The PDK used here is IHP SG13G2 with a modified .lib file: the timing, capacitance and power values were changed, while the .lef, .gds and wire RC files are unchanged. All results below are for the modified .lib, and differ from what the original PDK gives.

## src/rtl/dragonfang_pkg.sv

```systemverilog
// Shared core definitions: vector length, element-width modes and reduction opcodes.
// elem_count() maps an element-width mode to its element count (0 for unsupported modes).
package dragonfang_pkg;

  localparam int VLEN      = 64;
  localparam int MAX_ELEMS = VLEN / 8;

  typedef enum logic [2:0] {
    BM_8BIT  = 3'd0,
    BM_16BIT = 3'd1,
    BM_32BIT = 3'd2,
    BM_64BIT = 3'd3
  } bit_mode_t;

  typedef struct packed {
    bit_mode_t bit_mode;
  } execution_vector_t;

  typedef enum logic [2:0] {
    RED_SUM  = 3'd0,
    RED_AND  = 3'd1,
    RED_OR   = 3'd2,
    RED_XOR  = 3'd3,
    RED_MAX  = 3'd4,
    RED_MIN  = 3'd5,
    RED_MAXU = 3'd6,
    RED_MINU = 3'd7
  } reduction_op_t;

  function automatic logic [3:0] elem_count(bit_mode_t mode);
    case (mode)
      BM_8BIT:  return 4'd8;
      BM_16BIT: return 4'd4;
      BM_32BIT: return 4'd2;
      BM_64BIT: return 4'd1;
      default:  return 4'd0;
    endcase
  endfunction

endpackage

```

## src/rtl/vector_reduction_unit_pkg.sv

```systemverilog
// Local types and element-width helpers for the vector reduction unit.
package vector_reduction_unit_pkg;
  import dragonfang_pkg::*;

  typedef enum logic [1:0] {
    IDLE   = 2'd0,
    REDUCE = 2'd1,
    DONE   = 2'd2
  } state_t;

  function automatic logic [VLEN-1:0] sew_mask(bit_mode_t mode);
    case (mode)
      BM_8BIT:  return {{(VLEN-8){1'b0}}, 8'hFF};
      BM_16BIT: return {{(VLEN-16){1'b0}}, 16'hFFFF};
      BM_32BIT: return {{(VLEN-32){1'b0}}, 32'hFFFF_FFFF};
      BM_64BIT: return '1;
      default:  return '0;
    endcase
  endfunction

  function automatic logic [VLEN-1:0] sign_extend(logic [VLEN-1:0] value, bit_mode_t mode);
    case (mode)
      BM_8BIT:  return {{(VLEN-8){value[7]}}, value[7:0]};
      BM_16BIT: return {{(VLEN-16){value[15]}}, value[15:0]};
      BM_32BIT: return {{(VLEN-32){value[31]}}, value[31:0]};
      BM_64BIT: return value;
      default:  return '0;
    endcase
  endfunction

endpackage

```

## src/rtl/vector_reduction_unit_if.sv

```systemverilog
// Request/response bundle between the issue stage (master) and the reduction unit (slave).
interface vector_reduction_unit_if;
  import dragonfang_pkg::*;

  logic              in_valid;
  logic              in_ready;
  execution_vector_t execution_vector;
  reduction_op_t     reduction_op;
  logic [VLEN-1:0]   vector_input;
  logic [MAX_ELEMS-1:0] element_mask;
  logic [VLEN-1:0]   scalar_seed;
  logic              result_valid;
  logic              result_ready;
  logic [VLEN-1:0]   scalar_result;

  modport master (
    output in_valid, execution_vector, reduction_op, vector_input, element_mask,
           scalar_seed, result_ready,
    input  in_ready, result_valid, scalar_result
  );

  modport slave (
    input  in_valid, execution_vector, reduction_op, vector_input, element_mask,
           scalar_seed, result_ready,
    output in_ready, result_valid, scalar_result
  );

endinterface

```

## src/rtl/vector_reduction_unit_alu.sv

```systemverilog
// Combines the accumulator with one element at the current element width.
// Both operands arrive zero-padded; the result is truncated back to SEW bits.
module reduction_element_alu
  import dragonfang_pkg::*;
  import vector_reduction_unit_pkg::*;
(
  input  reduction_op_t   op,
  input  bit_mode_t       sew,
  input  logic [VLEN-1:0] acc,
  input  logic [VLEN-1:0] elem,
  output logic [VLEN-1:0] result
);

  logic signed [VLEN-1:0] acc_s;
  logic signed [VLEN-1:0] elem_s;
  logic        [VLEN-1:0] raw;

  always_comb begin
    acc_s  = sign_extend(acc, sew);
    elem_s = sign_extend(elem, sew);
    raw    = acc;
    case (op)
      RED_SUM:  raw = acc + elem;
      RED_AND:  raw = acc & elem;
      RED_OR:   raw = acc | elem;
      RED_XOR:  raw = acc ^ elem;
      RED_MAX:  raw = (elem_s > acc_s) ? elem : acc;
      RED_MIN:  raw = (elem_s < acc_s) ? elem : acc;
      RED_MAXU: raw = (elem > acc) ? elem : acc;
      RED_MINU: raw = (elem < acc) ? elem : acc;
      default:  raw = acc;
    endcase
    result = raw & sew_mask(sew);
  end

endmodule

```

## src/rtl/vector_reduction_unit.sv

```systemverilog
// Folds the active elements of one vector operand into a seed scalar, one element per cycle,
// and returns the sign-extended result over a valid/ready handshake.
module vector_reduction_unit
  import dragonfang_pkg::*;
  import vector_reduction_unit_pkg::*;
(
  input logic clock,
  input logic reset,
  vector_reduction_unit_if.slave bus
);

  state_t               state_q, state_d;
  logic [2:0]           index_q, index_d;
  logic [VLEN-1:0]      acc_q, acc_d;
  logic [VLEN-1:0]      result_q, result_d;
  logic [VLEN-1:0]      operand_q, operand_d;
  logic [MAX_ELEMS-1:0] mask_q, mask_d;
  reduction_op_t        op_q, op_d;
  bit_mode_t            mode_q, mode_d;

  logic [5:0]      shift_amt;
  logic [VLEN-1:0] elem;
  logic [VLEN-1:0] alu_result;
  logic [VLEN-1:0] acc_next;
  logic [3:0]      n_elems;
  logic [2:0]      last_index;

  always_comb begin
    shift_amt = 6'd0;
    case (mode_q)
      BM_8BIT:  shift_amt = {index_q, 3'b000};
      BM_16BIT: shift_amt = {index_q[1:0], 4'b0000};
      BM_32BIT: shift_amt = {index_q[0], 5'b00000};
      default:  shift_amt = 6'd0;
    endcase
    elem = (operand_q >> shift_amt) & sew_mask(mode_q);
  end

  reduction_element_alu u_alu (
    .op     (op_q),
    .sew    (mode_q),
    .acc    (acc_q),
    .elem   (elem),
    .result (alu_result)
  );

  // Eight elements wrap the 3-bit count to 0, so 0 - 1 still lands on index 7.
  assign n_elems    = elem_count(mode_q);
  assign last_index = n_elems[2:0] - 3'd1;
  assign acc_next   = mask_q[index_q] ? alu_result : acc_q;

  always_comb begin
    state_d   = state_q;
    index_d   = index_q;
    acc_d     = acc_q;
    result_d  = result_q;
    operand_d = operand_q;
    mask_d    = mask_q;
    op_d      = op_q;
    mode_d    = mode_q;
    case (state_q)
      IDLE: begin
        if (bus.in_valid) begin
          operand_d = bus.vector_input;
          mask_d    = bus.element_mask;
          op_d      = bus.reduction_op;
          mode_d    = bus.execution_vector.bit_mode;
          index_d   = 3'd0;
          acc_d     = bus.scalar_seed & sew_mask(bus.execution_vector.bit_mode);
          if (elem_count(bus.execution_vector.bit_mode) == 4'd0) begin
            acc_d    = '0;
            result_d = '0;
            state_d  = DONE;
          end else begin
            state_d = REDUCE;
          end
        end
      end
      REDUCE: begin
        acc_d   = acc_next;
        index_d = index_q + 3'd1;
        if (index_q == last_index) begin
          result_d = sign_extend(acc_next, mode_q);
          state_d  = DONE;
        end
      end
      DONE: begin
        if (bus.result_ready) begin
          state_d = IDLE;
        end
      end
      default: state_d = IDLE;
    endcase
  end

  always_ff @(posedge clock) begin
    if (reset) begin
      state_q   <= IDLE;
      index_q   <= 3'd0;
      acc_q     <= '0;
      result_q  <= '0;
      operand_q <= '0;
      mask_q    <= '0;
      op_q      <= RED_SUM;
      mode_q    <= BM_8BIT;
    end else begin
      state_q   <= state_d;
      index_q   <= index_d;
      acc_q     <= acc_d;
      result_q  <= result_d;
      operand_q <= operand_d;
      mask_q    <= mask_d;
      op_q      <= op_d;
      mode_q    <= mode_d;
    end
  end

  assign bus.in_ready      = (state_q == IDLE);
  assign bus.result_valid  = (state_q == DONE);
  assign bus.scalar_result = result_q;

endmodule
```

## src/flat_wrapper.sv

```systemverilog
// flat-port wrapper written by rule: the top's interface ports become plain ports
module vector_reduction_unit_flat import dragonfang_pkg::*; import vector_reduction_unit_pkg::*;
  (clock, reset, bus_in_valid, bus_execution_vector, bus_reduction_op, bus_vector_input, bus_element_mask, bus_scalar_seed, bus_result_ready, bus_in_ready, bus_result_valid, bus_scalar_result);
  vector_reduction_unit_if bus_i ();
  input logic clock;
  input logic reset;
  input wire logic [$bits(bus_i.in_valid)-1:0] bus_in_valid;
  input wire logic [$bits(bus_i.execution_vector)-1:0] bus_execution_vector;
  input wire logic [$bits(bus_i.reduction_op)-1:0] bus_reduction_op;
  input wire logic [$bits(bus_i.vector_input)-1:0] bus_vector_input;
  input wire logic [$bits(bus_i.element_mask)-1:0] bus_element_mask;
  input wire logic [$bits(bus_i.scalar_seed)-1:0] bus_scalar_seed;
  input wire logic [$bits(bus_i.result_ready)-1:0] bus_result_ready;
  output wire logic [$bits(bus_i.in_ready)-1:0] bus_in_ready;
  output wire logic [$bits(bus_i.result_valid)-1:0] bus_result_valid;
  output wire logic [$bits(bus_i.scalar_result)-1:0] bus_scalar_result;
  assign bus_i.in_valid = bus_in_valid;
  assign bus_i.execution_vector = bus_execution_vector;
  assign bus_i.reduction_op = bus_reduction_op;
  assign bus_i.vector_input = bus_vector_input;
  assign bus_i.element_mask = bus_element_mask;
  assign bus_i.scalar_seed = bus_scalar_seed;
  assign bus_i.result_ready = bus_result_ready;
  assign bus_in_ready = bus_i.in_ready;
  assign bus_result_valid = bus_i.result_valid;
  assign bus_scalar_result = bus_i.scalar_result;
  vector_reduction_unit u_core (.clock(clock), .reset(reset), .bus(bus_i));
endmodule
```

## config.mk

```make
export PLATFORM = ihp-sg13g2
export DESIGN_NAME = vector_reduction_unit_flat
export DESIGN_NICKNAME = d
export VERILOG_FILES = /design/src/rtl/dragonfang_pkg.sv /design/src/rtl/vector_reduction_unit_pkg.sv /design/src/rtl/vector_reduction_unit_if.sv /design/src/rtl/vector_reduction_unit_alu.sv /design/src/rtl/vector_reduction_unit.sv /design/src/flat_wrapper.sv
export SDC_FILE = /design/constraint.sdc
export NUM_CORES = 1
export LEC_CHECK = 0
export BUFFER_PORTS_ARGS = -buffer_cell sg13g2_buf_2
export CORE_MARGIN = 22
export CORE_UTILIZATION = 65
export DETAILED_ROUTE_END_ITERATION = 16
export GPL_TIMING_DRIVEN = 0
export LIB_FILES = /design/modified/sg13g2_stdcell_typ_1p20V_25C.lib
export PLACE_DENSITY_LB_ADDON = 0.25
export SLEW_MARGIN = 20
export SYNTH_ARGS = -nofsm -noshare
export SYNTH_HDL_FRONTEND = slang
export SYNTH_HIERARCHICAL = 1
export SYNTH_SLANG_ARGS = --single-unit
```

## constraint.sdc

```tcl
create_clock -name clock -period 9.77 [get_ports clock]
set_input_delay 1.954 -clock clock [delete_from_list [all_inputs] [get_ports clock]]
set_output_delay 1.954 -clock clock [all_outputs]
set_load 0.01 [all_outputs]
```

## ihp-sg13g2_excerpts/config.mk

```make
# Some lines of ihp-sg13g2/config.mk
# A value set with ?= is a default, which the design's own settings replace.
export DONT_USE_CELLS += \
sg13g2_lgcp_1 \
sg13g2_sighold \
sg13g2_slgcp_1 \
sg13g2_dfrbp_2
export IO_PLACER_V ?= Metal2
export IO_PLACER_H ?= Metal3
export CORE_MARGIN ?= 17.5
export PLACE_DENSITY ?= 0.65
export MIN_ROUTING_LAYER    ?= Metal2
export MAX_ROUTING_LAYER    ?= Metal5
```

## ihp-sg13g2_excerpts/tech.lef

```lef
# Some lines of ihp-sg13g2/lef/sg13g2_tech.lef
LAYER Metal2
  TYPE ROUTING ;
  DIRECTION VERTICAL ;
  PITCH 0.48 ;
  WIDTH 0.20 ;
END Metal2
LAYER Metal3
  TYPE ROUTING ;
  DIRECTION HORIZONTAL ;
  PITCH 0.42 ;
  WIDTH 0.20 ;
END Metal3
LAYER Metal4
  TYPE ROUTING ;
  DIRECTION VERTICAL ;
  PITCH 0.48 ;
  WIDTH 0.20 ;
END Metal4
LAYER Metal5
  TYPE ROUTING ;
  DIRECTION HORIZONTAL ;
  PITCH 0.42 ;
  WIDTH 0.20 ;
END Metal5
# Some lines of ihp-sg13g2/lef/sg13g2_stdcell.lef
SITE CoreSite
  CLASS CORE ;
  SIZE 0.48 BY 3.78 ;
END CoreSite
```

## ihp-sg13g2_excerpts/setRC.tcl

```tcl
# Some lines of ihp-sg13g2/setRC.tcl
# kohm/um and pF/um, for estimates until the routed wires are extracted.
set_layer_rc -layer Metal2 -resistance 2.53519E-03 -capacitance 1.69121E-04
set_layer_rc -layer Metal3 -resistance 1.54329E-03 -capacitance 1.82832E-04
set_layer_rc -layer Metal4 -resistance 6.31424E-04 -capacitance 1.66454E-04
set_layer_rc -layer Metal5 -resistance 6.84051E-04 -capacitance 8.57431E-05
set_wire_rc -signal -resistance 2.07259E-03 -capacitance 1.73072E-04
set_wire_rc -clock -resistance 2.48603E-03 -capacitance 1.44812E-04
```

## ihp-sg13g2_excerpts/modified/cells.lib

```liberty
/* Modified .lib (not the original IHP SG13G2 values) */
/* An excerpt, not the whole library; the values are the modified ones that the flow read. It holds,
   for a selection of cell families, the type with the most total area after synthesis (run 1). Some
   cells of the worst setup path after layout (run 1) are included. Delay tables are given for some
   arcs of that path, cut to the rows and columns near its slews and loads. The other tables are
   samples, cut to their first index points. Everything else is left out. */
/* /design/modified/sg13g2_stdcell_typ_1p20V_25C.lib (modified) */
library (sg13g2_stdcell_typ_1p20V_25C) {
  delay_model : table_lookup;
  capacitive_load_unit (1,pf);
  leakage_power_unit : "1pW";
  time_unit : "1ns";
  voltage_unit : "1V";
  nom_voltage : 1.2;
  power_lut_template (POWER_7x7ds1) {
    variable_1 : input_transition_time;
    variable_2 : total_output_net_capacitance;
  }
  lu_table_template (TIMING_DELAY_7x7ds1) {
    variable_1 : input_net_transition;
    variable_2 : total_output_net_capacitance;
  }
  power_lut_template (passive_POWER_7x1ds1) {
    variable_1 : input_transition_time;
  }
  cell (sg13g2_a21oi_2) {
    area : 14.5152;
    pin (Y) {
      direction : "output";
      function : "!((A1*A2)+B1)";
      timing () {
        related_pin : "A2";
        timing_sense : negative_unate;
        timing_type : combinational;
        cell_rise (TIMING_DELAY_7x7ds1) {
          index_1 ("0.0186, 0.0966, 0.174, 0.3294");
          index_2 ("0.001, 0.0468");
          values ( \
            "0.066804, 0.243297", \
            "0.102899, 0.286701", \
            "0.123841, 0.323165", \
            "0.150706, 0.387577" \
          );
        }
      }
    }
    pin (A1) {
      direction : "input";
      capacitance : 0.00511548;
    }
    pin (A2) {
      direction : "input";
      capacitance : 0.00535065;
    }
    pin (B1) {
      direction : "input";
      capacitance : 0.0049633;
    }
  }
  cell (sg13g2_a221oi_1) {
    area : 14.5152;
    cell_leakage_power : 142.07;
    pin (Y) {
      direction : "output";
      function : "!((A1*A2)+(B1*B2)+C1)";
      internal_power () {
        related_pin : "C1";
        rise_power (POWER_7x7ds1) {
          index_1 ("0.0186, 0.0966, 0.174");
          index_2 ("0.001, 0.0234, 0.039");
          values ( \
            "0.0040976, 0.00444115, 0.0044423", \
            "0.00394006, 0.00417839, 0.00421642", \
            "0.00408805, 0.00418383, 0.00415099" \
          );
        }
      }
    }
    pin (A1) {
      direction : "input";
      capacitance : 0.00261056;
    }
    pin (A2) {
      direction : "input";
      capacitance : 0.00264217;
    }
    pin (B1) {
      direction : "input";
      capacitance : 0.00257359;
    }
    pin (B2) {
      direction : "input";
      capacitance : 0.00265812;
    }
    pin (C1) {
      direction : "input";
      capacitance : 0.00251319;
    }
  }
  cell (sg13g2_and2_1) {
    area : 9.072;
    cell_leakage_power : 141.738;
    pin (X) {
      direction : "output";
      function : "(A*B)";
      timing () {
        related_pin : "A";
        timing_sense : positive_unate;
        timing_type : combinational;
        cell_rise (TIMING_DELAY_7x7ds1) {
          index_1 ("0.0186, 0.0966, 0.174");
          index_2 ("0.001, 0.0234");
          values ( \
            "0.0669605, 0.136433", \
            "0.0994721, 0.169927", \
            "0.120807, 0.192097" \
          );
        }
      }
    }
    pin (A) {
      direction : "input";
      capacitance : 0.00216118;
    }
    pin (B) {
      direction : "input";
      capacitance : 0.0021557;
    }
  }
  cell (sg13g2_buf_1) {
    area : 7.2576;
    cell_leakage_power : 104.801;
    pin (X) {
      direction : "output";
      function : "A";
    }
    pin (A) {
      direction : "input";
      capacitance : 0.00194652;
    }
  }
  cell (sg13g2_buf_2) {
    area : 9.072;
    pin (X) {
      direction : "output";
      function : "A";
      timing () {
        related_pin : "A";
        timing_sense : positive_unate;
        timing_type : combinational;
        cell_fall (TIMING_DELAY_7x7ds1) {
          index_1 ("0.0186, 0.0966, 0.174");
          index_2 ("0.001, 0.0468, 0.078");
          values ( \
            "0.0543325, 0.109086, 0.140358", \
            "0.0866225, 0.142533, 0.173881", \
            "0.107852, 0.165457, 0.196942" \
          );
        }
      }
    }
    pin (A) {
      direction : "input";
      capacitance : 0.00225256;
    }
  }
  cell (sg13g2_dfrbpq_1) {
    area : 48.9888;
    cell_leakage_power : 336.941;
    pin (Q) {
      direction : "output";
      function : "IQ";
      timing () {
        related_pin : "CLK";
        timing_sense : non_unate;
        timing_type : rising_edge;
        cell_rise (TIMING_DELAY_7x7ds1) {
          index_1 ("0.0186, 0.0966, 0.174");
          index_2 ("0.0234, 0.039, 0.0648");
          values ( \
            "0.250358, 0.299305, 0.380518", \
            "0.293463, 0.342541, 0.42335", \
            "0.322332, 0.371398, 0.452194" \
          );
        }
      }
    }
    pin (CLK) {
      direction : "input";
      capacitance : 0.00332362;
      internal_power () {
        rise_power (passive_POWER_7x1ds1) {
          index_1 ("0.0186, 0.0966");
          values ( \
            "0.0129248, 0.0124728" \
          );
        }
      }
    }
    pin (D) {
      direction : "input";
      capacitance : 0.00170354;
    }
    pin (RESET_B) {
      direction : "input";
      capacitance : 0.00610399;
    }
    ff (IQ,IQN) {
      clear : "RESET_B'";
      clocked_on : "CLK";
      next_state : "D";
    }
  }
  cell (sg13g2_inv_1) {
    area : 5.4432;
    cell_leakage_power : 57.9629;
    pin (Y) {
      direction : "output";
      function : "!(A)";
      timing () {
        related_pin : "A";
        timing_sense : negative_unate;
        timing_type : combinational;
        cell_fall (TIMING_DELAY_7x7ds1) {
          index_1 ("0.174, 0.3294");
          index_2 ("0.0234, 0.039");
          values ( \
            "0.209615, 0.270717", \
            "0.279919, 0.358742" \
          );
        }
      }
    }
    pin (A) {
      direction : "input";
      capacitance : 0.0029248;
    }
  }
  cell (sg13g2_mux2_1) {
    area : 18.144;
    cell_leakage_power : 224.168;
    pin (X) {
      direction : "output";
      function : "(!S*A0)+(S*A1)";
      timing () {
        related_pin : "A0";
        timing_sense : positive_unate;
        timing_type : combinational;
        cell_rise (TIMING_DELAY_7x7ds1) {
          index_1 ("0.174, 0.3294");
          index_2 ("0.001, 0.0234");
          values ( \
            "0.144695, 0.219655", \
            "0.181085, 0.257541" \
          );
        }
      }
    }
    pin (A0) {
      direction : "input";
      capacitance : 0.00258591;
    }
    pin (A1) {
      direction : "input";
      capacitance : 0.00268269;
    }
    pin (S) {
      direction : "input";
      capacitance : 0.00469679;
    }
  }
  cell (sg13g2_nand2_1) {
    area : 7.2576;
    cell_leakage_power : 58.4968;
    pin (Y) {
      direction : "output";
      function : "!(A*B)";
      internal_power () {
        related_pin : "B";
        rise_power (POWER_7x7ds1) {
          index_1 ("0.0186, 0.0966");
          index_2 ("0.001, 0.0234, 0.039");
          values ( \
            "0.00324167, 0.00348686, 0.00344584", \
            "0.00298816, 0.00326064, 0.00326927" \
          );
        }
      }
    }
    pin (A) {
      direction : "input";
      capacitance : 0.00303023;
    }
    pin (B) {
      direction : "input";
      capacitance : 0.00312703;
    }
  }
  cell (sg13g2_nand3_1) {
    area : 9.072;
    pin (Y) {
      direction : "output";
      function : "!(A*B*C)";
      timing () {
        related_pin : "A";
        timing_sense : negative_unate;
        timing_type : combinational;
        cell_rise (TIMING_DELAY_7x7ds1) {
          index_1 ("0.0966, 0.174, 0.3294");
          index_2 ("0.001, 0.0234");
          values ( \
            "0.0690119, 0.185315", \
            "0.0854595, 0.233132", \
            "0.107056, 0.30764" \
          );
        }
      }
    }
    pin (A) {
      direction : "input";
      capacitance : 0.00302376;
    }
    pin (B) {
      direction : "input";
      capacitance : 0.00315996;
    }
    pin (C) {
      direction : "input";
      capacitance : 0.00312813;
    }
  }
  cell (sg13g2_nor2_1) {
    area : 7.2576;
    cell_leakage_power : 75.4604;
    pin (Y) {
      direction : "output";
      function : "!(A+B)";
      timing () {
        related_pin : "B";
        timing_sense : negative_unate;
        timing_type : combinational;
        cell_fall (TIMING_DELAY_7x7ds1) {
          index_1 ("0.0966, 0.174, 0.3294");
          index_2 ("0.0234, 0.039, 0.0648, 0.108");
          values ( \
            "0.134155, 0.176054, 0.24121, 0.348066", \
            "0.172656, 0.221971, 0.293107, 0.402891", \
            "0.230226, 0.293783, 0.380277, 0.503503" \
          );
        }
      }
    }
    pin (A) {
      direction : "input";
      capacitance : 0.00291905;
    }
    pin (B) {
      direction : "input";
      capacitance : 0.0028023;
    }
  }
  cell (sg13g2_o21ai_1) {
    area : 9.072;
    cell_leakage_power : 91.1808;
    pin (Y) {
      direction : "output";
      function : "!((A1+A2)*B1)";
      timing () {
        related_pin : "A1";
        timing_sense : negative_unate;
        timing_type : combinational;
        cell_rise (TIMING_DELAY_7x7ds1) {
          index_1 ("0.0186, 0.0966, 0.174");
          index_2 ("0.001, 0.0234, 0.039");
          values ( \
            "0.0668415, 0.223627, 0.330984", \
            "0.0953483, 0.256032, 0.363672", \
            "0.113884, 0.283765, 0.391799" \
          );
        }
      }
    }
    pin (A1) {
      direction : "input";
      capacitance : 0.00384357;
    }
    pin (A2) {
      direction : "input";
      capacitance : 0.00380828;
    }
    pin (B1) {
      direction : "input";
      capacitance : 0.00365898;
    }
  }
  cell (sg13g2_or2_1) {
    area : 9.072;
    cell_leakage_power : 88.4691;
    pin (X) {
      direction : "output";
      function : "(A+B)";
      timing () {
        related_pin : "A";
        timing_sense : positive_unate;
        timing_type : combinational;
        cell_rise (TIMING_DELAY_7x7ds1) {
          index_1 ("0.0186, 0.0966");
          index_2 ("0.001, 0.0234");
          values ( \
            "0.0879321, 0.190852", \
            "0.145907, 0.249644" \
          );
        }
      }
    }
    pin (A) {
      direction : "input";
      capacitance : 0.00259219;
    }
    pin (B) {
      direction : "input";
      capacitance : 0.00241198;
    }
  }
  cell (sg13g2_tiehi) {
    area : 7.2576;
    cell_leakage_power : 50.5175;
    pin (L_HI) {
      direction : "output";
      function : "1";
    }
  }
  cell (sg13g2_xor2_1) {
    area : 14.5152;
    cell_leakage_power : 134.916;
    pin (X) {
      direction : "output";
      function : "(A^B)";
      timing () {
        related_pin : "A";
        timing_sense : non_unate;
        timing_type : combinational;
        cell_rise (TIMING_DELAY_7x7ds1) {
          index_1 ("0.0186, 0.0966, 0.174");
          index_2 ("0.001, 0.0234, 0.039");
          values ( \
            "0.0939619, 0.305067, 0.449653", \
            "0.139743, 0.358027, 0.503083", \
            "0.16776, 0.402608, 0.548878" \
          );
        }
      }
    }
    pin (A) {
      direction : "input";
      capacitance : 0.00677942;
    }
    pin (B) {
      direction : "input";
      capacitance : 0.00606002;
    }
  }
}
```

Results with the modified .lib:
# Word-level counts from Yosys, hierarchy flattened
# Cells that the tools add are included.
# word_totals
ff_bits	211
input_bits	146
out_inout_bits	66
wordCells	87
# classes
n_addsub	3
order_cmp	5
eq_ne	20
n_shift	1
mux	34
bitwise	6
n_reduce_logical	10
# op_table
operator	n
64-bit case mux with 4 select lines	5
64-bit two-way mux	12
64-bit case mux with 8 select lines	1
64-bit AND	4
64-bit case mux with 2 select lines	2
64-bit greater-than comparator	2
64-bit < comparator	2
64-bit adder	1
64-bit OR	1
64-bit by 6-bit right shift with 64-bit output	1
64-bit bitwise XOR	1
3-bit by 2-bit == test with 1-bit output, second input constant	6
6-bit case mux with 3 select lines	1
4-bit case mux with 4 select lines	1
3-bit == test, second input constant	4
3-bit case mux with 4 select lines	1
3-bit by 1-bit == test with 1-bit output, second input constant	3
3-bit logical NOT	3
2-bit two-way mux	4
4-bit two-way mux	2
2-bit case mux with 3 select lines	1
3-bit case mux with 2 select lines	1
4-bit logical NOT	1
3-bit by 4-bit < comparator with 1-bit output, second input constant	1
other kinds (15)	18

# Longest topological paths before layout
# Gate-level depths: netlist (run 1).
# logic_depth
depth_word	13
mapped_depth	36
depth_no_buf	25

# Hierarchy
# Netlist (run 1), hierarchy kept.
# by_module_without_submodules
mod	n_inst	cells_each	area_each_um2	seq_area_each_um2
reduction_element_alu	1	2246	21560.7	0.0
vector_reduction_unit	1	1287	21349.4	10336.6

# Worst setup path before layout (run 1)
# No wires, ideal clock.
# synth_timing
kind	register to register
start	register u_core.mode_q[0]
end	register u_core.result_q[54] (netlist: u_core/bus.scalar_result[54])
setup_time_ns	0.160
t_arrival_ns	4.370
required_ns	9.610
slack_ns	5.240
path_stages_with_launch	34
n_path_buf	9
period_less_slack_ns	4.530
cell_sequence	dfrbpq_1 > buf_2 > mux2_1 > nand2_1 > buf_2 > buf_2 > buf_2 > mux4_1 > nand2_1 > a21oi_1 > buf_1 > mux2_1 > buf_2 > nand2_1 > a221oi_1 > nand3_1 > a21o_1 > a221oi_1 > nor3_1 > a221oi_1 > nor3_1 > mux2_1 > buf_2 > o21ai_1 > buf_8 > or2_1 > a22oi_1 > a21oi_2 > mux2_1 > a22oi_1 > a21oi_1 > nor2_1 > buf_2 > a221oi_1
# synth_via
elab_chain_len	13
word_cells_on_any_way	33
classes_between	add/sub (2); order compare (4); eq/ne (5); shift (1); mux (14); bitwise (5); reduce/logical (2)
# synth_rtl
item	line	rtl
start: declaration	vector_reduction_unit.sv:19	bit_mode_t mode_q, mode_d;
start signal: assignment	vector_reduction_unit.sv:114	mode_q <= mode_d;
3-bit by 2-bit == test with 1-bit output (tied with other cells)	vector_reduction_unit_pkg.sv:12, vector_reduction_unit.sv:30	
6-bit case mux with 3 select lines	vector_reduction_unit.sv:30	case (mode_q)
64-bit by 6-bit right shift with 64-bit output	vector_reduction_unit.sv:36	elem = (operand_q >> shift_amt) & sew_mask(mode_q);
64-bit AND *	vector_reduction_unit.sv:36	
named net u_core.elem[7]	vector_reduction_unit.sv:22	logic [VLEN-1:0] elem;
64-bit case mux with 4 select lines	vector_reduction_unit_pkg.sv:22	case (mode)
64-bit < comparator / 64-bit greater-than comparator (equally long branches)	vector_reduction_unit_alu.sv:28, vector_reduction_unit_alu.sv:27	
64-bit two-way mux (on tied branches)	vector_reduction_unit_alu.sv:28, vector_reduction_unit_alu.sv:27	
64-bit case mux with 8 select lines *	vector_reduction_unit_alu.sv:22	case (op)
64-bit AND *	vector_reduction_unit_alu.sv:33	result = raw & sew_mask(sew);
named net u_core.alu_result[15]	vector_reduction_unit.sv:23	logic [VLEN-1:0] alu_result;
64-bit two-way mux *	vector_reduction_unit.sv:50	assign acc_next = mask_q[index_q] ? alu_result : acc_q;
64-bit case mux with 4 select lines *	vector_reduction_unit_pkg.sv:22	
64-bit two-way mux *	vector_reduction_unit.sv:82	if (index_q == last_index) begin
64-bit case mux with 2 select lines *	vector_reduction_unit.sv:61	case (state_q)
end signal: assignment	vector_reduction_unit.sv:110	result_q <= result_d;
end: declaration	vector_reduction_unit.sv:15	logic [VLEN-1:0] result_q, result_d;
# Mark *: on every way through the listed nets, which the timed path passes. The rest lies on a longest branch. The select of a mux whose other input is x is not followed.
# A chain may end at the register's enable or synchronous reset.

# Worst setup path in the final report (run 1)
# layout_timing
start	register u_core.mode_q[0]
end	register u_core.result_q[39] (netlist: u_core/bus.scalar_result[39])
# Same word-level chain as after synthesis.

# Use of the excerpt's cells after synthesis (run 1)
# synth_cell_usage
lib_cell	n	area_um2
dfrbpq_1	211	10336.6
a221oi_1	216	3135.3
nand2_1	433	3142.5
o21ai_1	291	2640.0
buf_1	318	2307.9
mux2_1	126	2286.1
nor2_1	283	2053.9
inv_1	163	887.2
nand3_1	92	834.6
and2_1	87	789.3
buf_2	81	734.8
xor2_1	44	638.7
a21oi_2	36	522.5
or2_1	43	390.1
tiehi	1	7.3
types not in the excerpt (23)	1108	12203.2
total	3533	42910.1

# Worst setup path after layout (run 1), arc by arc
# Extracted parasitics: loads include the wires, and delays are computed at the effective capacitance, not at the whole load.
# layout_path_start
kind	register to register
launch_clock_arrival_ns	0.2675
# layout_path_arcs
lib_cell	arc	edge_in_out	wire_delay_in_ns	input_slew_ns	fanout	load_cap_pF	arc_delay_ns
dfrbpq_1	CLK->Q	rise->rise	0.0000	0.0249	5	0.0263	0.2628
buf_2	A->X	rise->rise	0.0003	0.1272	3	0.0168	0.1137
buf_1	A->X	rise->rise	0.0002	0.0426	8	0.0507	0.1795
inv_1	A->Y	rise->fall	0.0003	0.1877	4	0.0257	0.2248
nand3_1	A->Y	fall->rise	0.0005	0.1598	1	0.0133	0.1602
buf_2	A->X	rise->rise	0.0004	0.1270	2	0.0156	0.1119
buf_1	A->X	rise->rise	0.0002	0.0405	8	0.0644	0.2122
buf_2	A->X	rise->rise	0.0008	0.2367	3	0.0263	0.1538
buf_1	A->X	rise->rise	0.0002	0.0611	8	0.0767	0.2509
buf_2	A->X	rise->rise	0.0009	0.2806	3	0.0143	0.1456
buf_1	A->X	rise->rise	0.0001	0.0435	8	0.0383	0.1491
a22oi_1	B2->Y	rise->fall	0.0001	0.1434	2	0.0131	0.1772
[... 16 more ...]	n/a	n/a	n/a	n/a	n/a	n/a	n/a
buf_1	A->X	rise->rise	0.0003	0.0257	8	0.0976	0.2878
buf_16	A->X	rise->rise	0.0003	0.3556	3	0.0271	0.1454
buf_1	A->X	rise->rise	0.0004	0.0324	8	0.0553	0.1862
a22oi_1	A2->Y	rise->fall	0.0025	0.2046	1	0.0060	0.1725
a21oi_2	A2->Y	fall->rise	0.0000	0.1053	2	0.0278	0.2134
mux2_1	A0->X	rise->rise	0.0009	0.2058	2	0.0105	0.1842
a22oi_1	A2->Y	rise->fall	0.0002	0.0666	1	0.0041	0.1060
a21oi_1	A2->Y	fall->rise	0.0000	0.0999	1	0.0074	0.1614
nor2_1	B->Y	rise->fall	0.0001	0.1285	5	0.0428	0.2041
buf_2	A->X	fall->fall	0.0018	0.1665	3	0.0154	0.1238
buf_1	A->X	fall->fall	0.0001	0.0358	8	0.0397	0.1348
a221oi_1	B1->Y	fall->rise	0.0006	0.1137	1	0.0064	0.2298
# layout_path_end
t_arrival_ns	8.2086
required_ns	9.8451
slack_ns	1.6366

Results with the modified .lib:
==> reports/qor.json, run 1 <==
{
  "synth.cell_area_um2": 42900,
  "ctsHoldBuffers": 0,
  "setup_viol": 0,
  "synth.area.mux_share_pct": 6.93,
  "mostFrequentLayoutCell": "buf_1",
  "p_leak_nw": 1040,
  "grt_use_metal3_pct": 31.1,
  "placed_cell_area_um2": 48500,
  "register_cell_area_after_layout_um2": 10300,
  "antenna_cells": 0,
  "clk_pin_slew_worst_paths_ns": 0.02,
  "worst_pin_slew_ns": 0.675,
  "vias_per_cell": 7.22,
  "grt_util_metal4_pct": 6.70,
  "crit_path_end_kind": "register",
  "timing.clock.skew_ns": 0.0130,
  "io_buffer_count": 209,
  "clk_latency_worst_skew_pair_ns": 0.27,
  "power-per-cell-area_nw_per_um2": 70.7,
  "ys_seq_area_share_pct": 24.1,
  "dr_total_vias": 30900,
  "grt.busiest_layer": "Metal2",
  "final-hold-violation-count": 0,
  "timing.critical_path.from_type": "register",
  "setup.worst_path.class": "reg2reg",
  "ir_worst_vdd_v": 0.00254,
  "synth.avg_cell_area_um2": 12.1,
  "fin_hold_ws_ns": 0.362,
  "finalMaxSlewViolations": 0,
  "area_growth_pct": 16.4,
  "global_placement_routability_congestion": 0.670,
  "cts_setup_buffers": 0,
  "final_area_um2": 50000,
  "detail_route.wirelength_um": 147000,
  "synth.lib_cells_used.distinct": 38,
  "cpMaxStageDelayCell": "nand4_1",
  "finalNonFillerCells": 4286,
  "place.detailed.hpwl_um": 122000,
  "synthXorXnorAreaFrac_pct": 2.40,
  "nets": 4431,
  "grt_use_metal2_pct": 45.9,
  "cts_made_buffers": 32,
  "initial_core_util_pct": 66.0,
  "post_synthesis_cells": 3533,
  "fmax_mhz": 123,
  "ctsRootBufferMaster": "buf_8",
  "max-slew-margin-rel_pct": 73.1,
  "dominant_combinational_cell_family_by_area_after_synthesis": "simple AND/OR/NAND/NOR gates",
  "reported_max_cap_violation_count": 0,
  "detail_route.wl_per_cell_um": 34.3,
  "chipHeight_um": 301,
  "top_level_ports": 212,
  "worst-endpoint-required_ns": 9.85,
  "total_number_of_clock_tree_sinks": 211,
  "cts_tree": "built",
  "first_global_vias": 27800,
  "place_inst": 4250,
  "clockBufferDepth": 3,
  "post-route-period-util_pct": 83.2,
  "tns_ns": 0,
  "globalRouteOverflowTotal": 0,
  "synth-compound-area-share_pct": 26.8,
  "die_width_um": 301,
  "cp_max_fo": 8,
  "grt_start_max_net_pins": 11,
  "htree_levels": 2,
  "floorplan.rows": 67,
  "multiInputGateArea_um2": 27300,
  "drt-initial-drc-count": 3845,
  "detail_route.first_pass.iterations": 7,
  "die_area_um2": 90600,
  "final_cell_mix": "617 x buf_1, 433 x nand2_1, 339 x a21oi_1",
  "antenna_found_initial": 0,
  "count_of_antenna_violating_nets_left_after_detailed_routing": 0,
  "filler_cell_count": 3156,
  "synth-seq-cells": 211,
  "placeableCoreArea_um2": 65000,
  "grt_pass1_wl_um": 210000,
  "outcome": "finished clean",
  "ys_warn_count": 5,
  "grt.total_usage_pct": 20.6,
  "worst-endpoint-arrival_ns": 8.21,
  "synthSimpleGateAreaFrac_pct": 27.6,
  "cp_common_cell": "buf_1",
  "synthFlopType": "dfrbpq_1",
  "drcViolationCount": 0,
  "ctsResizeCount": 0,
  "tapCellCount": 0,
  "grt_setup_unrepaired": "no",
  "min-delay-path-class": "reg2reg",
  "post_route_cells_drive_above_1_share_pct": 10.5,
  "critical-path-max-stage-delay_ns": 0.41,
  "max_fanout_violation_count": 0,
  "finalCriticalPeriod_ns": 8.13,
  "finalPower_mw": 3.53
}
registers in the layout, indices dropped and copies added (netlist names):
signal	flops
u_core/mask_q	8
u_core/operand_q	64
u_core/acc_q	64
u_core/mode_q	3
u_core/index_q	3
u_core/state_q	2
u_core/op_q	3
u_core/bus.scalar_result	64
area by class of cell:
cell class              instances  area share (%)
multi-input cells            2684            54.7
flip-flops and latches        211            20.7
plain buffers                 474            8.70
repair buffers                508            8.14
tie cells                     211            3.07
clock buffers                  35            2.90
inverters                     163            1.78
through the flow:
| stage | utilization (%) | setup WS, ns |
|---|---|---|
| after global routing | 76.8 | 1.39 |
| after global placement | 71.2 | 3.44 |
| after floorplan | - | 5.24 |
| final | 76.8 | 1.64 |
| after detailed placement | 74.6 | 2.08 |
| after CTS | 76.8 | 2.02 |
final timing paths:
path                                  endpoint  cells past startpoint  slack [ns]        startpoint
hold / removal                u_core/acc_q[41]                      2        0.36  u_core/acc_q[41]
setup reg to reg  u_core/bus.scalar_result[39]                     39        1.64  u_core/mode_q[0]
hold reg to reg               u_core/acc_q[41]                      2        0.36  u_core/acc_q[41]
setup / recovery  u_core/bus.scalar_result[39]                     39        1.64  u_core/mode_q[0]
critical path: cells and delay by family, from the launching register on:
kind | cells | cell delay, ns
buf+inv | 18 | 2.92
simple gates | 10 | 2.63
compound gates | 8 | 1.52
xor+xnor | 2 | 0.39
flops | 1 | 0.26
mux | 1 | 0.18
kinds of logic after synthesis:
| kind of cell | after synthesis |
|---|---|
| AO/OA/AOI/OAI | 1065 |
| XOR/XNOR | 71 |
| buffers and inverters | 637 |
| flip-flops | 211 |
| multiplexers | 144 |
| other | 1 |
| AND/OR/NAND/NOR | 1404 |
metal layers:
layer   routed length, um  vias up
Metal1                  -    13800
Metal4              27100      343
Metal3              60800     3056
Metal2              55500    13700
Metal5               3720        -
power by group:
part           total, mW  internal [mW]  switching, mW
clock network       1.04          0.768          0.268
logic              0.969          0.449          0.520
registers           1.53           1.48         0.0432
total               3.53           2.70          0.831
Yosys cell counts, types with 100 or more instances:
library cell,number,area [um2]
buf_1,318,2310
nor3_1,160,1450
o21ai_1,291,2640
nand2_1,433,3140
inv_1,163,887
a221oi_1,216,3140
a21oi_1,339,3080
nand2b_1,100,907
a22oi_1,108,1170
nor2_1,283,2050
dfrbpq_1,211,10300
mux2_1,126,2290
(Power assumes the default switching activity.)
==> inputs of run 2 (changes only) <==
--- a/config.mk
+++ b/config.mk
@@ -7,7 +7,7 @@
 export LEC_CHECK = 0
 export BUFFER_PORTS_ARGS = -buffer_cell sg13g2_buf_2
 export CORE_MARGIN = 22
-export CORE_UTILIZATION = 65
+export CORE_UTILIZATION = 63
 export DETAILED_ROUTE_END_ITERATION = 16
 export GPL_TIMING_DRIVEN = 0
 export LIB_FILES = /design/modified/sg13g2_stdcell_typ_1p20V_25C.lib
==> constraint.sdc (replaced) <==
create_clock -name clock -period 7.9 [get_ports clock]
set_input_delay 1.58 -clock clock [delete_from_list [all_inputs] [get_ports clock]]
set_output_delay 1.58 -clock clock [all_outputs]
set_load 0.01 [all_outputs]
Results with the modified .lib:
==> run 2 against run 1 <==
  * Fmax rose by 4.4%
  * Cell count barely moved
  * Power rose by 24%
  * Final area barely moved
  * First-iteration DRC count fell by 6.6%
  * Critical endpoint is now u_core/bus.scalar_result[36]
==> reports/qor.json, run 2 (synthesis results as in run 1) <==
{
  "startpoint_of_the_most_critical_hold_path": "u_core/acc_q[14]",
  "finalCriticalPeriod": {"value": 7.79, "unit": "ns", "change": "-0.346 ns"},
  "cp_common_cell": "buf_1",
  "worstReg2RegStart": "u_core/mode_q[0]",
  "wl_metal2": {"value": 55900, "unit": "um", "change": "+0.73%"},
  "cp_max_fo": {"value": 8, "change": "unchanged"},
  "vias_per_cell": {"value": 7.09, "change": "-1.8%"},
  "initial_core_util": {"value": 64.1, "unit": "%", "change": "-1.9 points"},
  "io_buffer_count": {"value": 209, "change": "unchanged"},
  "worst_hold_path.num_cells": {"value": 2, "change": "unchanged"},
  "final_worst_slack": {"value": 0.112, "unit": "ns", "change": "-1.52 ns"},
  "filler_cell_count": {"value": 3339, "change": "+5.8%"},
  "cts_made_buffers": {"value": 32, "change": "unchanged"},
  "final_cell_mix": "619 x buf_1, 433 x nand2_1, 339 x a21oi_1",
  "first_global_vias": {"value": 27900, "change": "+0.12%"},
  "ff2ff_path_depth": {"value": 40, "change": "+2.6%"},
  "area_growth": {"value": 16.4, "unit": "%", "change": "about the same"},
  "max_fanout_violation_count": {"value": 0, "change": "unchanged"},
  "finalMaxSlewViolations": {"value": 0, "change": "unchanged"},
  "dr_total_vias": {"value": 30400, "change": "-1.8%"},
  "cpMaxStageDelayCell": "nand4_1",
  "ctsHoldBuffers": {"value": 0, "change": "unchanged"},
  "total_number_of_clock_tree_sinks": {"value": 211, "change": "unchanged"},
  "htree_levels": {"value": 2, "change": "unchanged"},
  "ctsRootBufferMaster": "buf_8",
  "worst-endpoint-required": {"value": 7.98, "unit": "ns", "change": "-1.87 ns"},
  "finalPower": {"value": 4.37, "unit": "mW", "change": "+24%"},
  "final_util": {"value": 74.6, "unit": "%", "change": "-2.2 points"},
  "grt.total_usage": {"value": 20.1, "unit": "%", "change": "-0.49 points"},
  "antenna_found_initial": {"value": 0, "change": "unchanged"},
  "globalRouteOverflowTotal": {"value": 0, "change": "unchanged"},
  "p_leak": {"value": 1130, "unit": "nW", "change": "+9.0%"},
  "timing.critical_path.from_type": "register",
  "final-hold-violation-count": {"value": 0, "change": "unchanged"},
  "timing.critical_path.depth": {"value": 40, "change": "+2.6%"},
  "antenna_cells": {"value": 0, "change": "unchanged"},
  "ir_worst_vdd": {"value": 0.00431, "unit": "V", "change": "+70%"},
  "whs_endpoint": "u_core/acc_q[14]",
  "reported_max_cap_violation_count": {"value": 0, "change": "unchanged"},
  "clockBufferDepth": {"value": 3, "change": "unchanged"},
  "floorplan.rows": {"value": 68, "change": "+1.5%"},
  "die_width": {"value": 305, "unit": "um", "change": "+1.3%"},
  "critical-path-max-stage-delay": {"value": 0.36, "unit": "ns", "change": "-0.05 ns"},
  "worst_pin_slew": {"value": 0.629, "unit": "ns", "change": "-0.0455 ns"},
  "detail_route.first_pass.iterations": {"value": 5, "change": "-2"},
  "max-slew-margin-rel": {"value": 74.9, "unit": "%", "change": "+1.8 points"},
  "global_placement_routability_congestion": {"value": 0.635, "change": "-5.3%"},
  "nets": {"value": 4433, "change": "+0.045%"},
  "clk_latency_worst_skew_pair": {"value": 0.27, "unit": "ns", "change": "about the same"},
  "drcViolationCount": {"value": 0, "change": "unchanged"},
  "min-delay-path-class": "reg2reg",
  "placeableCoreArea": {"value": 67000, "unit": "um2", "change": "+3.0%"},
  "detailroute.wirelength.metal4": {"value": 26500, "unit": "um", "change": "-2.2%"},
  "mostFrequentLayoutCell": "buf_1",
  "crit-reg2reg-capture": "u_core/bus.scalar_result[36]",
  "dp_worst_setup_slack": {"value": 0.258, "unit": "ns", "change": "-1.82 ns"},
  "worst-endpoint-arrival": {"value": 7.87, "unit": "ns", "change": "-0.34 ns"},
  "reg2reg_slack": {"value": 0.11, "unit": "ns", "change": "-1.52 ns"},
  "power-per-cell-area": {"value": 87.4, "unit": "nW/um2", "change": "+24%"},
  "tns": {"value": 0, "unit": "ns", "change": "unchanged"},
  "place.detailed.hpwl": {"value": 122000, "unit": "um", "change": "+0.24%"},
  "crit_path_end_kind": "register",
  "count_of_antenna_violating_nets_left_after_detailed_routing": {"value": 0, "change": "unchanged"},
  "top_level_ports": {"value": 212, "change": "unchanged"},
  "outcome": "finished clean",
  "detail_route.wirelength": {"value": 148000, "unit": "um", "change": "+0.77%"},
  "cts_tree": "built",
  "drt-initial-drc-count": {"value": 3593, "change": "-6.6%"},
  "post-route-period-util": {"value": 98.6, "unit": "%", "change": "+15 points"},
  "tapCellCount": {"value": 0, "change": "unchanged"},
  "setup.worst_path.class": "reg2reg",
  "die_area": {"value": 93000, "unit": "um2", "change": "+2.7%"},
  "crit_buf_inv": {"value": 19, "change": "+1"},
  "metal3_wirelength": {"value": 61900, "unit": "um", "change": "+1.8%"},
  "grt_start_max_net_pins": {"value": 11, "change": "unchanged"},
  "detail_route.wl_per_cell": {"value": 34.6, "unit": "um", "change": "+0.72%"},
  "grt_pass1_wl": {"value": 212000, "unit": "um", "change": "+0.64%"},
  "critPathTopFamily": "buffers and inverters",
  "post_route_cells_drive_above_1_share": {"value": 10.5, "unit": "%", "change": "+0.018 points"},
  "setup_viol": {"value": 0, "change": "unchanged"},
  "fmax": {"value": 128, "unit": "MHz", "change": "+4.4%"},
  "timing.clock.skew": {"value": 0.00969, "unit": "ns", "change": "-0.00336 ns"},
  "clk_pin_slew_worst_paths": {"value": 0.03, "unit": "ns", "change": "about the same"},
  "chipHeight": {"value": 305, "unit": "um", "change": "+1.3%"}
}
[run 2: changes by cell type in the layout (fill, tap and decap cells not counted), sizes merged]
cell  delta
buf      +2
[run 2: final cells by class]
cell class / instances / area, um2 / share of cell area [%]
plain buffers: 474 / 4340 / 8.69
clock buffers: 35 / 1450 / 2.90
inverters: 163 / 887 / 1.78
multi-input cells: 2684 / 27300 / 54.7
flip-flops and latches: 211 / 10300 / 20.7
tie cells: 211 / 1530 / 3.06
repair buffers: 510 / 4080 / 8.17
[run 2: worst max-delay path by stage]
| stage | from | end | slack (ns) |
|---|---|---|---|
| after CTS | u_core/mode_q[0] | u_core/bus.scalar_result[59] | 0.18 |
| after global routing | u_core/mode_q[0] | u_core/bus.scalar_result[59] | -0.03 |
| after global placement | u_core/mode_q[2] | u_core/bus.scalar_result[62] | 1.49 |
| after detailed placement | u_core/mode_q[0] | u_core/bus.scalar_result[59] | 0.26 |
| final | u_core/mode_q[0] | u_core/bus.scalar_result[36] | 0.11 |
| after floorplan | u_core/mode_q[0] | u_core/bus.scalar_result[54] | 3.37 |
[run 2: stage by stage]
stage,hold slack [ns],cell area [um2],std cells
after floorplan,0.332,44400,3743
after global placement,0.347,46300,3952
after detailed placement,0.349,48500,4250
after CTS,0.358,49900,4285
after global routing,0.374,50000,4288
final,0.362,50000,4288
[run 2: worst register-to-register path: cells and delay by family (launching register included)]
kind                   cells  stage delay, ns
XOR/XNOR                   1            0.20
buffers and inverters     19            3.07
flip-flops                 1            0.25
multiplexers               1            0.17
AO/OA/AOI/OAI              9            1.58
AND/OR/NAND/NOR           10            2.34
[run 2: timing repair]
item                       CTS  global route
gates resized for setup      0             1
setup endpoints to repair    0            45
hold endpoints to repair     0             0
setup buffers                0             2
[run 2: where the power goes]
group          internal, mW  switching [mW]
registers              1.84          0.0538
logic                 0.556           0.643
clock network         0.950           0.329
total                  3.34            1.03
[run 2: layer usage]
metal	up-vias	share of wire (%)	global-route usage, %
Metal3	2833	42	30.7
Metal2	13400	38	43.5
Metal5	-	2.7	1.25
Metal1	13800	-	-
Metal4	274	18	6.80
==> inputs of run 3 (changes only) <==
--- a/config.mk
+++ b/config.mk
@@ -7,7 +7,7 @@
 export LEC_CHECK = 0
 export BUFFER_PORTS_ARGS = -buffer_cell sg13g2_buf_2
 export CORE_MARGIN = 22
-export CORE_UTILIZATION = 63
+export CORE_UTILIZATION = 64
 export DETAILED_ROUTE_END_ITERATION = 16
 export GPL_TIMING_DRIVEN = 0
 export LIB_FILES = /design/modified/sg13g2_stdcell_typ_1p20V_25C.lib
@@ -15,5 +15,4 @@
 export SLEW_MARGIN = 20
 export SYNTH_ARGS = -nofsm -noshare
 export SYNTH_HDL_FRONTEND = slang
-export SYNTH_HIERARCHICAL = 1
 export SYNTH_SLANG_ARGS = --single-unit
Results with the modified .lib:
==> run 3 against run 2 <==
  * The flow now finishes with violations (max-fanout violations)
  * Utilization is 0.67 points lower
  * First-iteration DRC count is 67% higher
  * Clock power hardly changed
  * Synthesized area is 12% higher
  * Worst hold slack worse by 0.034 ns
  * Routed wire length is 34% higher
  * Critical path depth is 3 lower
  * Non-clock buffer count is 148 higher
  * Global-route usage is 4.6 points higher
  * Clock skew is 0.016 ns higher
  * Count of clock-buffer cells in the layout is 1 lower
  * Cell count is 15% higher
==> reports/qor.json, run 3 <==
{
  "outcome": "finished with violations",
  "failed_checks": "max-fanout violations",
  "p_leak": {"value": 1260, "unit": "nW", "change": "+11%"},
  "drcViolationCount": {"value": 0, "change": "unchanged"},
  "worst_pin_slew": {"value": 0.758, "unit": "ns", "change": "+0.129 ns"},
  "post_route_cells_drive_above_1_share": {"value": 9.02, "unit": "%", "change": "-1.5 points"},
  "setup.worst_path.class": "reg2reg",
  "synthFlopType": "dfrbpq_1",
  "total_number_of_clock_tree_sinks": {"value": 211, "change": "unchanged"},
  "critical-path-max-stage-delay": {"value": 0.63, "unit": "ns", "change": "+0.27 ns"},
  "max-slew-margin-rel": {"value": 69.8, "unit": "%", "change": "-5.1 points"},
  "first_global_vias": {"value": 33300, "change": "+20%"},
  "cp_common_cell": "buf_1",
  "max_fanout_violation_count": {"value": 1, "change": "+1"},
  "tns": {"value": 0, "unit": "ns", "change": "unchanged"},
  "place.detailed.hpwl": {"value": 167000, "unit": "um", "change": "+37%"},
  "ys_seq_area_share": {"value": 21.6, "unit": "%", "change": "-2.5 points"},
  "post_synthesis_cells": {"value": 4171, "change": "+18%"},
  "chipHeight": {"value": 318, "unit": "um", "change": "+4.1%"},
  "detail_route.wl_per_cell": {"value": 40.4, "unit": "um", "change": "+17%"},
  "synth.top_cell.area_share": {"value": 21.6, "unit": "%", "change": "-2.5 points"},
  "area_growth_pct": 14.7,
  "ir_worst_vdd": {"value": 0.00456, "unit": "V", "change": "+5.7%"},
  "drt-initial-drc-count": {"value": 5991, "change": "+67%"},
  "ctsHoldBuffers": {"value": 0, "change": "unchanged"},
  "global_placement_routability_congestion": {"value": 0.778, "change": "+23%"},
  "grt_start_max_net_pins": {"value": 11, "change": "unchanged"},
  "finalPower": {"value": 4.40, "unit": "mW", "change": "+0.78%"},
  "fmax": {"value": 139, "unit": "MHz", "change": "+8.5%"},
  "ctsResizeCount": {"value": 0, "change": "unchanged"},
  "synth.cell_area": {"value": 47900, "unit": "um2", "change": "+12%"},
  "mostFrequentLayoutCell": "buf_1",
  "antenna_cells": {"value": 0, "change": "unchanged"},
  "final_cell_mix": "780 x buf_1, 536 x nand2_1, 481 x o21ai_1",
  "clockBufferDepth": {"value": 3, "change": "unchanged"},
  "dr.max_layer_used": "Metal5",
  "ys_warn_count": {"value": 1, "change": "-4"},
  "synth-seq-cells": {"value": 211, "change": "unchanged"},
  "synth.avg_cell_area": {"value": 11.5, "unit": "um2", "change": "-5.4%"},
  "filler_cell_count": {"value": 3853, "change": "+15%"},
  "placeableCoreArea": {"value": 74300, "unit": "um2", "change": "+11%"},
  "die_area": {"value": 101000, "unit": "um2", "change": "+8.4%"},
  "timing.critical_path.from_type": "register",
  "detail_route.first_pass.iterations": {"value": 6, "change": "+1"},
  "detail_route.wirelength": {"value": 199000, "unit": "um", "change": "+34%"},
  "synth.lib_cells_used.distinct": {"value": 41, "change": "+7.9%"},
  "floorplan.rows": {"value": 72, "change": "+5.9%"},
  "worst-endpoint-arrival": {"value": 7.31, "unit": "ns", "change": "-0.56 ns"},
  "cts_made_buffers": {"value": 32, "change": "unchanged"},
  "synth_most_common_cell": "nand2_1",
  "post-route-period-util": {"value": 90.9, "unit": "%", "change": "-7.7 points"},
  "min-delay-path-class": "reg2reg",
  "io_buffer_count": {"value": 208, "change": "-0.48%"},
  "tapCellCount": {"value": 0, "change": "unchanged"},
  "cp_max_fo": {"value": 8, "change": "unchanged"},
  "detailroute.wirelength.metal4": {"value": 45000, "unit": "um", "change": "+70%"},
  "nets": {"value": 5070, "change": "+14%"},
  "synth_cell_count_leaders": "536 x nand2_1, 481 x o21ai_1, 479 x buf_1",
  "antenna_found_initial": {"value": 0, "change": "unchanged"},
  "grt_setup_unrepaired": "no",
  "count_of_antenna_violating_nets_left_after_detailed_routing": {"value": 0, "change": "unchanged"},
  "ctsRootBufferMaster": "buf_8",
  "metal3_wirelength": {"value": 78000, "unit": "um", "change": "+26%"},
  "final-hold-violation-count": {"value": 0, "change": "unchanged"},
  "setup_viol": {"value": 0, "change": "unchanged"},
  "reported_max_cap_violation_count": {"value": 0, "change": "unchanged"},
  "cpMaxStageDelayCell": "nand4_1",
  "vias_per_cell": {"value": 7.68, "change": "+8.3%"},
  "finalMaxSlewViolations": {"value": 0, "change": "unchanged"},
  "wl_metal2": {"value": 63300, "unit": "um", "change": "+13%"},
  "finalCriticalPeriod": {"value": 7.18, "unit": "ns", "change": "-0.607 ns"},
  "grt.total_usage": {"value": 24.7, "unit": "%", "change": "+4.6 points"},
  "top_level_ports": {"value": 212, "change": "unchanged"},
  "cts_tree": "built",
  "synthTopCellsByArea": "dfrbpq_1 22%, o21ai_1 9.1%, a21oi_1 8.2%",
  "power-per-cell-area": {"value": 80.1, "unit": "nW/um2", "change": "-8.3%"},
  "timing.clock.skew": {"value": 0.0261, "unit": "ns", "change": "+0.0164 ns"},
  "clk_latency_worst_skew_pair": {"value": 0.30, "unit": "ns", "change": "+0.03 ns"},
  "multiInputGateArea": {"value": 31300, "unit": "um2", "change": "+14%"},
  "clk_pin_slew_worst_paths": {"value": 0.02, "unit": "ns", "change": "about the same"},
  "cts_setup_buffers": {"value": 0, "change": "unchanged"},
  "initial_core_util": {"value": 64.5, "unit": "%", "change": "+0.41 points"},
  "die_width": {"value": 318, "unit": "um", "change": "+4.1%"},
  "register_cell_area_after_layout": {"value": 10300, "unit": "um2", "change": "unchanged"},
  "synth_top_area_cell": "dfrbpq_1",
  "dr_total_vias": {"value": 37800, "change": "+24%"},
  "worst-endpoint-required": {"value": 8.02, "unit": "ns", "change": "+0.04 ns"},
  "crit_path_end_kind": "register",
  "globalRouteOverflowTotal": {"value": 0, "change": "unchanged"},
  "htree_levels": {"value": 2, "change": "unchanged"},
  "grt_pass1_wl": {"value": 277000, "unit": "um", "change": "+31%"}
}
run 3: cells by family after synthesis:
group	count (synthesis)	synth area share (%)
AO/OA/AOI/OAI	1355	29.3
AND/OR/NAND/NOR	1670	29.8
multiplexers	73	3.47
flip-flops	211	21.6
XOR/XNOR	85	2.58
buffers and inverters	776	13.2
other	1	0.0151
run 3: report_power, final:
part / internal (mW) / total (mW) / switching [mW]
logic: 0.518 / 1.29 / 0.772
registers: 1.80 / 1.81 / 0.0176
clock network: 0.942 / 1.30 / 0.354
total: 3.26 / 4.40 / 1.14
run 3: cell type report:
class | count | area share (%)
multi-input cells | 3183 | 56.9
inverters | 153 | 1.55
clock buffers | 34 | 2.61
repair buffers | 509 | 7.41
tie cells | 211 | 2.79
flip-flops and latches | 211 | 18.8
plain buffers | 623 | 9.95
run 3: routing by layer:
layer | vias to the layer above | global-route usage (%)
Metal2 | 16000 | 49.8
Metal4 | 1040 | 10.8
Metal3 | 4793 | 37.5
Metal5 | - | 2.98
Metal1 | 16000 | -
run 3: metrics by stage:
| stage | setup slack [ns] | hold WS, ns | cell area [um2] | std cells | utilization [%] |
|---|---|---|---|---|---|
| after detailed placement | 1.12 | 0.330 | 53500 | 4889 | 72.0 |
| after global placement | 2.52 | 0.322 | 51300 | 4589 | 69.1 |
| after global routing | 0.636 | 0.348 | 54900 | 4924 | 73.9 |
| after CTS | 1.10 | 0.337 | 54900 | 4923 | 73.9 |
| after floorplan | 3.96 | 0.339 | 49400 | 4381 | - |
| final | 0.720 | 0.328 | 54900 | 4924 | 73.9 |
run 3: worst paths after layout:
kind | start | endpoint | slack, ns | cells past startpoint
worst max-delay path | u_core.mode_q[1] | u_core.bus.scalar_result[47] | 0.72 | 37
worst min register to register | u_core.bus.scalar_result[6] | u_core.bus.scalar_result[6] | 0.33 | 2
worst min-delay path | u_core.bus.scalar_result[6] | u_core.bus.scalar_result[6] | 0.33 | 2
worst max register to register | u_core.mode_q[1] | u_core.bus.scalar_result[47] | 0.72 | 37
run 3: critical path: cells and delay by family (launching register included):
kind                   cells  cell delay, ns
and+or+nand+nor           10            2.73
buffers and inverters     19            2.70
AOI/OAI and AO/OA          8            1.38
DFF                        1            0.23
